===== src/rtl/rf_scoreboard.sv =====
// Register-file hazard scoreboard: counts in-flight writes per register from issue to writeback and stalls conflicting issue.
// Optional RF_SCOREBOARD_ZERO_REG_EN treats register 0 as hardwired zero (never tracked, never hazards).
module rf_scoreboard #(
    parameter int NREG = 32,
    parameter int AW   = 5,
    parameter int CW   = 2
) (
    input  logic            clk,
    input  logic            reset,
    input  logic            issue_valid,
    input  logic [5:0]      issue_op,
    input  logic [AW-1:0]   issue_dst,
    input  logic [AW-1:0]   issue_src1,
    input  logic [AW-1:0]   issue_src2,
    input  logic            wb_we,
    input  logic [AW-1:0]   wb_dst,
    output logic            stall,
    output logic            issue_accept,
    output logic [NREG-1:0] pending,
    output logic [AW:0]     inflight,
    output logic            err
);

`ifdef RF_SCOREBOARD_ZERO_REG_EN
    localparam logic ZERO_REG = 1'b1;
`else
    localparam logic ZERO_REG = 1'b0;
`endif

    localparam logic [CW-1:0] CNT_MAX = '1;
    localparam logic [AW:0]   INF_MAX = '1;

    logic [CW-1:0]   cnt_q [NREG];
    logic [CW-1:0]   cnt_d [NREG];
    logic [NREG-1:0] pending_q, pending_d;
    logic [AW:0]     inflight_q, inflight_d;
    logic            err_q, err_d;

    logic writes_rf, is_store, is_nop;
    logic use_src1, use_src2;
    logic src1_haz, src2_haz, src_haz, sat_haz, cap_haz;
    logic dst_tracked, wb_tracked;
    logic inc_any, dec_any;

    // Opcode classes shared with the writeback-enable decode.
    always_comb begin
        writes_rf = (issue_op == 6'd1) || (issue_op == 6'd2) ||
                    ((issue_op >= 6'd4) && (issue_op <= 6'd20));
        is_store  = (issue_op == 6'd3);
        is_nop    = (issue_op == 6'd0);
        use_src1  = ~is_nop;
        use_src2  = writes_rf | is_store;
    end

    always_comb begin
        src1_haz = use_src1 && (cnt_q[issue_src1] != '0) &&
                   !(ZERO_REG && (issue_src1 == '0));
        src2_haz = use_src2 && (cnt_q[issue_src2] != '0) &&
                   !(ZERO_REG && (issue_src2 == '0));
        src_haz  = src1_haz | src2_haz;
        sat_haz  = writes_rf && (cnt_q[issue_dst] == CNT_MAX);
        cap_haz  = writes_rf && (inflight_q == INF_MAX);
        stall        = issue_valid & ~is_nop & (src_haz | sat_haz | cap_haz);
        issue_accept = issue_valid & ~stall;
    end

    // A writeback in the same cycle does not bypass: hazards look only at cnt_q.
    always_comb begin
        dst_tracked = writes_rf && !(ZERO_REG && (issue_dst == '0));
        wb_tracked  = wb_we && !(ZERO_REG && (wb_dst == '0));
        inc_any     = issue_accept & dst_tracked;
        dec_any     = wb_tracked && (cnt_q[wb_dst] != '0);
        err_d       = err_q | (wb_tracked && (cnt_q[wb_dst] == '0));

        for (int i = 0; i < NREG; i++) begin
            cnt_d[i] = cnt_q[i];
            if (inc_any && (issue_dst == AW'(i)) && !(dec_any && (wb_dst == AW'(i))))
                cnt_d[i] = cnt_q[i] + CW'(1);
            else if (dec_any && (wb_dst == AW'(i)) && !(inc_any && (issue_dst == AW'(i))))
                cnt_d[i] = cnt_q[i] - CW'(1);
            pending_d[i] = (cnt_d[i] != '0);
        end

        inflight_d = inflight_q;
        if (inc_any && !dec_any && (inflight_q != INF_MAX))
            inflight_d = inflight_q + 1'b1;
        else if (dec_any && !inc_any && (inflight_q != '0))
            inflight_d = inflight_q - 1'b1;
    end

    always_ff @(posedge clk or posedge reset) begin
        if (reset) begin
            for (int i = 0; i < NREG; i++) cnt_q[i] <= '0;
            pending_q  <= '0;
            inflight_q <= '0;
            err_q      <= 1'b0;
        end else begin
            for (int i = 0; i < NREG; i++) cnt_q[i] <= cnt_d[i];
            pending_q  <= pending_d;
            inflight_q <= inflight_d;
            err_q      <= err_d;
        end
    end

    assign pending  = pending_q;
    assign inflight = inflight_q;
    assign err      = err_q;

endmodule


===== config.mk =====
export PLATFORM = ihp-sg13g2
export DESIGN_NAME = rf_scoreboard
export DESIGN_NICKNAME = d
export VERILOG_FILES = /design/src/rtl/rf_scoreboard.sv
export SDC_FILE = /design/constraint.sdc
export NUM_CORES = 1
export LEC_CHECK = 0
export BUFFER_PORTS_ARGS = -buffer_cell sg13g2_buf_2
export CAP_MARGIN = 20
export CORE_UTILIZATION = 55
export CTS_CLUSTER_DIAMETER = 120
export DETAILED_ROUTE_END_ITERATION = 8
export HOLD_SLACK_MARGIN = 0.1
export PLACE_DENSITY = 0.86
export SLEW_MARGIN = 20
export SYNTH_ARGS = -nofsm -noshare
export SYNTH_HDL_FRONTEND = slang
export SYNTH_SLANG_ARGS = --single-unit

===== constraint.sdc =====
create_clock -name clk -period 3 [get_ports clk]
set_input_delay 0.45 -clock clk [delete_from_list [all_inputs] [get_ports clk]]
set_output_delay 0.45 -clock clk [all_outputs]
set_load 0.1 [all_outputs]

==> results of run 1 <==
## kinds of logic (layout without fill, tap and decap cells)
group                     count (synthesis)  count (layout)  synth area share (%)
DFF                                     103             103                  35.3
xor gates and xnor gates                 60              60                  6.09
muxes                                    30              30                  6.18
and+or+nand+nor                         463             463                  29.8
AOI/OAI and AO/OA                       148             148                  10.6
buffers and inverters                   138             206                  12.0
## power by group
group          internal (mW)  switching [mW]
clock network          0.808           0.406
logic                  0.647            1.34
registers               2.48           0.337
## tightest hold or removal path: stages (launching register included)
cell	delay, ns
dfrbpq_1	0.17
inv_1	0.03
o21ai_1	0.05
## cell type report
type                       instances  area share (%)
clock inverter                     9           0.330
sequential                       103            34.0
clock buffer                      17            5.05
timing repair buffer             158            8.97
inverter                          22           0.820
multi-input combinational        701            50.8
## state kept, by name, summed over array words and instances (netlist names)
signal    count
inflight      6
cnt_q        64
pending      32
err           1
## Yosys cell counts
library cell / number / area, um2
nand3b_1: 11 / 140
buf_1: 30 / 218
nor2b_2: 2 / 25.4
buf_8: 18 / 425
buf_16: 5 / 227
xor2_1: 6 / 87.1
dfrbpq_1: 103 / 5050
mux4_1: 17 / 648
inv_2: 1 / 7.26
and3_2: 1 / 12.7
mux2_1: 13 / 236
and4_1: 4 / 58.1
nor2b_1: 11 / 99.8
o21ai_1: 57 / 517
xnor2_1: 54 / 784
buf_2: 34 / 308
nand2b_2: 2 / 29.0
nor2_1: 56 / 406
nor4_1: 6 / 65.3
nand2_1: 86 / 624
nor3_2: 2 / 32.7
a21o_1: 19 / 241
a221oi_1: 15 / 218
nor2_2: 1 / 10.9
and3_1: 2 / 25.4
inv_1: 21 / 114
nor3_1: 26 / 236
nand3_1: 79 / 717
a21oi_1: 42 / 381
nand2b_1: 10 / 90.7
and4_2: 1 / 16.3
or3_1: 2 / 25.4
buf_4: 29 / 421
a22oi_1: 15 / 163
or2_1: 11 / 99.8
nand4_1: 83 / 904
nor4_2: 2 / 43.5
and2_1: 64 / 581
or4_1: 1 / 14.5
## through the flow
step | worst slack [ns] | instances
finish | 0.499 | 1010
global route | 0.407 | 1010
CTS | 0.526 | 1010
detailed placement | 0.415 | 984
global placement | 0.484 | 984
floorplan | 0.143 | 942
## final timing paths
path                       slack, ns   endpoint  cells past startpoint    startpoint
setup / recovery                0.50      stall                     10  issue_dst[1]
hold / removal                  0.29        err                      2           err
setup reg to reg                0.82  cnt_q[58]                     10     cnt_q[30]
hold reg to reg                 0.29        err                      2           err
max in group asynchronous       1.74  cnt_q[28]                      5         reset
min in group asynchronous       0.46  cnt_q[33]                      2         reset
## layer usage
metal / routed length (um) / vias up / global-route usage, %
Metal1: - / 3536 / -
Metal2: 14400 / 3302 / 26.0
Metal3: 12900 / 374 / 15.8
Metal4: 2520 / 8 / 0.933
Metal5: 79 / - / 0
==> impl_metrics.yaml, run 1 <==
power_and_ir_drop:
  vdd_drop_max_mv: 5.82
  finalPower_mw: 6.02
  cellLeakagePower_nw: 750
  power.density_mw_per_mm2: 406
yosys:
  synthDistinctLibCells: 39
  syn_area_per_cell_um2: 15.2
  synth_nets: 972
  synthCells: 942
  ys_ff_latch: 103
  synth_warnings: 1
  yosysSeqAreaShare_pct: 35.3
  syn_area_mm2: 0.0143
drt:
  ant_nets: 0
  viasPerCell: 7.15
  first_pass_iters: 5
  drcViolationCount: 0
  vias: 7220
  wl_per_cell_um: 29.6
  totalWireLength_mm: 29.9
  first_iter_violations: 703
cts:
  cts_setup_buffers: 0
  clock_latency_ns: 0.30
  hold_buffers: 0
  cts-root-buf: "buf_8"
  cts.clk_slew.worst_paths_ns: 0.03
  clock_sinks: 103
  cts_inserted_buffers: 17
  htree_levels: 4
  cts_tree: "built"
  cts_buffer_depth: 2
  cts_resized: 0
grt:
  overflow: 0
  grt_pass1_vias: 6917
  grt_max_degree: 17
  grt_pass1_wl_mm: 46.6
  grtUsageTotal_pct: 10.4
  antenna_found_initial: 0
timing:
  report.final.slew_viol_count: 0
  fin_crit_sh_pct: 83.4
  fmax_ghz: 0.400
  finalSetupTns_ns: 0
  setup_viol: 0
  maxSlewHeadroom_pct: 72.0
  worst_slew_pin_slew_ns: 0.702
  worst_clock_skew_ns: 0.00363
  drv_fanout: 1
  final_hold_viol_count: 0
  whs_ns: 0.294
  fin_crit_ns: 2.50
  rsz0062_at_grt: "no"
placement:
  dp_hpwl_mm: 23.5
  io_buffers: 70
  finalWeightedCongestion: 0.553
  placed_area_mm2: 0.0140
floorplanning:
  core_area_mm2: 0.0255
  dieArea_mm2: 0.0385
  die_w_um: 196
  start_util_pct: 56.0
  die-height_um: 196
  taps: 0
  pin_count: 71
  row_count: 42
cells_and_area:
  layout.nets: 1033
  fillCellCount: 1393
  multi_input_area_mm2: 0.00754
  final_area_mm2: 0.0148
  diodes: 0
  final_core_util_pct: 58.1
  layout_common_cells: "103 x dfrbpq_1, 86 x nand2_1, 83 x nand4_1"
  final_common_cell: "dfrbpq_1"
  seq_area_mm2: 0.00505
  drive_above_1_share_pct: 10.8
  areaGrowthSynthToFinish_pct: 3.73
worst_setup_path:
  cpPeakStageDelay_ns: 0.31
  cp_data_arrival_time_ns: 2.05
  cp-end-kind: "output pin"
  crit_slowest_cell: "nor2b_1"
  path_common_cell: "buf_2"
  cp_cell_sequence: "buf_2, buf_1, nor2b_1, a22oi_1, a21o_1, and4_1, and4_2, or2_1, a21oi_1, buf_2"
  crit_path_start_kind: "primary input"
  cp_max_fo: 8
  worstPathRequired_ns: 2.55
  cp_num_buf_inv: 3
  crit_family: "simple AND/OR/NAND/NOR gates"
  path_class: "primary input to output pin"
run:
  drv_cap: 0
run_status:
  violations: "max-fanout violations"
  status: "complete, but fails checks"
worst_hold_path:
  hold_class: "register to register"
No activity file was read; power rests on OpenSTA's default activity.
==> run 2, diff against run 1 <==
--- a/config.mk
+++ b/config.mk
@@ -11,7 +11,7 @@
 export CTS_CLUSTER_DIAMETER = 120
 export DETAILED_ROUTE_END_ITERATION = 8
 export HOLD_SLACK_MARGIN = 0.1
-export PLACE_DENSITY = 0.86
+export PLACE_DENSITY = 0.89
 export SLEW_MARGIN = 20
 export SYNTH_ARGS = -nofsm -noshare
 export SYNTH_HDL_FRONTEND = slang
==> constraint.sdc (replaced) <==
create_clock -name clk -period 2 [get_ports clk]
set_input_delay 0.3 -clock clk [delete_from_list [all_inputs] [get_ports clk]]
set_output_delay 0.3 -clock clk [all_outputs]
set_load 0.1 [all_outputs]
==> run 2 against run 1 <==
Compared with the run above: largest cell class unchanged; combinational power up 64%; largest power group unchanged; critical endpoint is now issue_accept; power grew 55%; setup slack worse by 0.52 ns; the run ends with max-fanout violations, negative setup slack unresolved; cell count grew 7.2%.
==> impl_metrics.yaml, run 2 (synthesis gave the netlist of run 1 again) <==
run_status:
  status: "complete, but fails checks"
  violations: "max-fanout violations, negative setup slack"
power_and_ir_drop:
  vdd_drop_max_mv: 12.9
  switching_share_pct: 34.9
  internal_power_mw: 6.09
  power_frac_comb_pct: 35.0
  clkPwrFrac_pct: 19.5
  p_switching_mw: 3.26
  power.density_mw_per_mm2: 587
  cellLeakagePower_nw: 720
  pwr-share-seq_pct: 45.5
cts:
  cts.clk_slew.worst_paths_ns: 0.03
  clock_latency_ns: 0.32
  cts-root-buf: "buf_8"
  hold_buffers: 0
  cts_buffer_depth: 2
  clock_sinks: 103
  cts_inserted_buffers: 17
  htree_levels: 4
  cts_tree: "built"
worst_setup_path:
  worstPathRequired_ns: 1.70
  cp-end-kind: "output pin"
  crit_path_start_kind: "register"
  cp_max_fo: 7
  cp_data_arrival_time_ns: 1.72
  path_class: "register to output pin"
timing:
  final.setup.worst_slack_ns: -0.0166
  rsz0062_at_grt: "yes"
  setup_viol: 1
  whs_ns: 0.243
  worst_clock_skew_ns: 0.0247
  report.final.slew_viol_count: 0
  fin_crit_ns: 2.02
  maxSlewHeadroom_pct: 81.4
  final_hold_viol_count: 0
  drv_fanout: 1
  fmax_ghz: 0.496
  worst_slew_pin_slew_ns: 0.468
  fin_crit_sh_pct: 101
cells_and_area:
  fin_cells: 1083
  final_area_mm2: 0.0159
  layout_common_cells: "116 x buf_1, 86 x nand2_1, 85 x buf_2"
  final_core_util_pct: 62.4
  largest_reg_flops: 64
  areaGrowthSynthToFinish_pct: 11.3
  drive_above_1_share_pct: 17.7
  final_common_cell: "buf_1"
  diodes: 0
  layout.nets: 1106
  regMostFlops: "cnt_q"
  fillCellCount: 1273
floorplanning:
  die_w_um: 196
  pin_count: 71
  dieArea_mm2: 0.0385
  row_count: 42
  die-height_um: 196
  core_area_mm2: 0.0255
  start_util_pct: 56.0
  taps: 0
drt:
  highest_layer: "Metal5"
  wl_metal3_mm: 13.4
  first_iter_violations: 724
  totalWireLength_mm: 32.2
  first_pass_iters: 7
  wirelength_metal2_mm: 15.5
  viasPerCell: 7.12
  vias: 7716
  wl_per_cell_um: 29.7
  wl_metal4_mm: 3.24
  drcViolationCount: 0
  ant_nets: 0
grt:
  antenna_found_initial: 0
  grt_max_degree: 17
  grt_pass1_wl_mm: 48.8
  overflow: 0
  grt_pass1_vias: 7227
  grtUsageTotal_pct: 11.0
placement:
  placed_area_mm2: 0.0149
  pre_cts_slack_ns: -0.100
  finalWeightedCongestion: 0.590
  dp_hpwl_mm: 25.1
  io_buffers: 70
  dp_cells: 1041
run:
  drv_cap: 0
worst_hold_path:
  hold_class: "primary input to register"
-- run 2: cell types whose count changed in the layout (fill, tap and decap cells not counted), sizes merged --
cell / delta
buf: +73
-- run 2: power groups by stage --
stage               combinational (mW)  clock [mW]  sequential (mW)
floorplan                         1.87           0             4.95
global placement                  3.11           0             4.18
detailed placement                3.17           0             4.20
CTS                               3.23        1.85             4.23
global route                      3.44        1.93             4.32
finish                            3.27        1.82             4.26
-- run 2: final timing paths --
path	cells after the start	slack (ns)	to	start
setup / recovery	9	-0.02	issue_accept	cnt_q[8]
hold / removal	3	0.24	err	wb_we
setup reg to reg	12	0.01	pending[22]	cnt_q[8]
hold reg to reg	2	0.29	err	err
max in group asynchronous	4	1.20	cnt_q[8]	reset
min in group asynchronous	2	0.28	pending[4]	reset
-- run 2: what timing repair did --
action	CTS	global route
hold endpoints to repair	0	0
pin swaps	8	13
resized for setup	31	21
endpoints found under the setup margin	2	96
gates cloned	0	0
setup buffers	11	10
-- run 2: worst max-delay path, stage by stage (launching register included) --
cell      delay [ns]
dfrbpq_1        0.25
nor2_2          0.15
mux4_1          0.22
nor3_1          0.05
a221oi_1        0.10
and4_2          0.24
and2_1          0.12
a21oi_2         0.08
nor2_2          0.10
buf_16          0.11
-- run 2: area by class of cell --
cell class	instances	area, um2	area share [%]
Clock buffer	17	749	4.71
Multi-Input combinational cell	701	7600	47.7
Clock inverter	9	49.0	0.308
Timing Repair Buffer	231	2300	14.5
Sequential cell	103	5100	32.0
Inverter	22	123	0.775
-- run 2: routing by layer --
metal / track usage (%) / vias up
Metal5: 0 / -
Metal2: 28.0 / 3546
Metal1: - / 3685
Metal3: 16.1 / 483
Metal4: 1.26 / 2
-- run 2: stage by stage --
step / total power, mW / TNS [ns]
6_report: 9.35 / -0.0166
2_1_floorplan: 6.82 / -0.210
3_5_place_dp: 7.38 / -2.55
4_1_cts: 9.30 / 0
3_3_place_gp: 7.29 / -0.694
5_1_grt: 9.69 / -1.00
==> run 3, diff against run 2 <==
--- a/config.mk
+++ b/config.mk
@@ -11,7 +11,7 @@
 export CTS_CLUSTER_DIAMETER = 120
 export DETAILED_ROUTE_END_ITERATION = 8
 export HOLD_SLACK_MARGIN = 0.1
-export PLACE_DENSITY = 0.89
+export PLACE_DENSITY = 0.76
 export SLEW_MARGIN = 20
 export SYNTH_ARGS = -nofsm -noshare
 export SYNTH_HDL_FRONTEND = slang
==> constraint.sdc (replaced) <==
create_clock -name clk -period 2.15 [get_ports clk]
set_input_delay 0.3225 -clock clk [delete_from_list [all_inputs] [get_ports clk]]
set_output_delay 0.3225 -clock clk [all_outputs]
set_load 0.1 [all_outputs]
==> run 3 against run 2 <==
Compared with the run above: the run ends with max-fanout violations unresolved; die area unchanged; clock power decreased by 7%; critical endpoint unchanged; combinational power decreased by 9.5%; cell area decreased by 2.6%; via count decreased by 4.9%; sequential share of layout area increased by 0.64 points; critical path depth unchanged; routed wire length decreased by 4.7%; first-iteration DRC count decreased by 0.83%; highest routed layer is now Metal4.
==> impl_metrics.yaml, run 3 (synthesis gave the netlist of run 1 again) <==
worst_setup_path:
  cpPeakStageDelay_ns: 0.24
  rr_startpoint: "cnt_q[26]"
  crit_path_start_kind: "register"
  cp_max_fo: 7
  cp_data_arrival_time_ns: 1.72
  worstPathRequired_ns: 1.83
  rr_worst_depth: 11
  crit_slowest_cell: "dfrbpq_1"
  path_class: "register to output pin"
  path_depth: 9
  cp-startpoint: "cnt_q[26]"
  cp_cell_sequence: "and2_1, mux4_1, a22oi_1, and4_1, and4_2, or2_1, a21oi_2, nor2_2, buf_16"
  cp-end-kind: "output pin"
  crit_family: "simple AND/OR/NAND/NOR gates"
  cp_num_buf_inv: 1
floorplanning:
  die-height_um: 196
  start_util_pct: 56.0
  taps: 0
  pin_count: 71
  die_w_um: 196
  core_area_mm2: 0.0255
  dieArea_mm2: 0.0385
  row_count: 42
cells_and_area:
  fin_cells: 1062
  areaGrowthSynthToFinish_pct: 8.48
  largest_reg_flops: 64
  drive_above_1_share_pct: 14.3
  final_common_cell: "buf_1"
  regMostFlops: "cnt_q"
  layout.nets: 1085
  fillCellCount: 1370
  layout_common_cells: "109 x buf_1, 90 x dfrbpq_1, 86 x nand2_1"
  diodes: 0
  multi_input_area_mm2: 0.00756
  seq_area_mm2: 0.00507
drt:
  first_iter_violations: 718
  viasPerCell: 6.91
  totalWireLength_mm: 30.6
  wl_per_cell_um: 28.9
  ant_nets: 0
  first_pass_iters: 5
  drcViolationCount: 0
  vias: 7339
worst_hold_path:
  holdPathStages: 3
  hold_class: "primary input to register"
  hp-start: "wb_we"
power_and_ir_drop:
  finalPower_mw: 8.57
  internal_power_mw: 5.62
  vdd_drop_max_mv: 14.8
  power_frac_comb_pct: 34.5
  clkPwrFrac_pct: 19.7
  power.density_mw_per_mm2: 552
  pwr-share-seq_pct: 45.7
  switching_share_pct: 34.4
  p_switching_mw: 2.95
  cellLeakagePower_nw: 718
grt:
  grt_util_metal3_pct: 16.2
  grtUsageTotal_pct: 10.6
  grt_pass1_wl_mm: 47.2
  grt_use_metal4_pct: 0.461
  grt_pass1_vias: 7094
  busiest_layer: "Metal2"
  overflow: 0
  grtUsagemetal2_pct: 26.9
  grt_max_degree: 17
  antenna_found_initial: 0
timing:
  final.setup.worst_slack_ns: 0.104
  report.final.slew_viol_count: 0
  worst_slew_pin_slew_ns: 0.466
  maxSlewHeadroom_pct: 81.4
  fin_crit_sh_pct: 95.2
  fmax_ghz: 0.489
  fin_crit_ns: 2.05
  final_hold_viol_count: 0
  setup_viol: 0
  whs_ns: 0.268
  finalSetupTns_ns: 0
  drv_fanout: 1
  worst_clock_skew_ns: 0.00867
run:
  drv_cap: 0
placement:
  dp_cells: 1016
  pre_cts_slack_ns: 0.00332
  dp_hpwl_mm: 24.0
  finalWeightedCongestion: 0.556
  io_buffers: 70
run_status:
  status: "complete, but fails checks"
  violations: "max-fanout violations"
cts:
  cts_buffer_depth: 2
  cts_inserted_buffers: 17
  cts-root-buf: "buf_8"
  htree_levels: 4
  clock_latency_ns: 0.31
  clock_sinks: 103
  cts.clk_slew.worst_paths_ns: 0.03
  cts_tree: "built"
## run 3: cell types whose count changed in the layout (fill, tap and decap cells not counted), sizes merged
cell	before	now
buf	248	227
## run 3: final timing paths
kind	endpoint	slack (ns)
min in group asynchronous	cnt_q[33]	0.41
max in group asynchronous	cnt_q[9]	1.28
setup reg to reg	cnt_q[51]	0.21
hold reg to reg	err	0.28
setup / recovery	issue_accept	0.10
hold / removal	err	0.27
## run 3: cell type report
type                    count  area share (%)
clock inverters             9           0.316
inverters                  22           0.796
multi-input cells         701            48.8
clock buffers              17            4.83
repair buffers            210            12.6
flip-flops and latches    103            32.7
## run 3: timing repair
action                                  in CTS  in global routing
hold buffers                                 0                  0
endpoints found under the setup margin       0                  2
setup buffers                                0                 20
resized for setup                            0                 19
## run 3: layer usage
metal / routed length [um] / up-vias
Metal3: 13400 / 306
Metal5: 0 / -
Metal4: 2150 / 0
Metal1: - / 3644
Metal2: 15100 / 3389
## run 3: stage by stage
| stage | area [um2] | utilization [%] |
|---|---|---|
| final | 15500 | 60.8 |
| after detailed placement | 14500 | 56.8 |
| after floorplan | 14300 | - |
| after global placement | 14500 | 56.8 |
| after global routing | 15500 | 60.8 |
| after CTS | 15300 | 59.9 |
## run 3: worst min-delay path, stage by stage
cell	delay (ns)
buf_2	0.08
inv_1	0.07
o21ai_1	0.07
## run 3: power by group through the flow
stage / clock network [mW] / logic [mW] / registers, mW
after floorplan: 0 / 1.74 / 4.61
after global placement: 0 / 2.82 / 3.92
after detailed placement: 0 / 2.84 / 3.93
after CTS: 1.73 / 2.87 / 3.92
after global routing: 1.80 / 3.14 / 3.98
final: 1.69 / 2.96 / 3.92
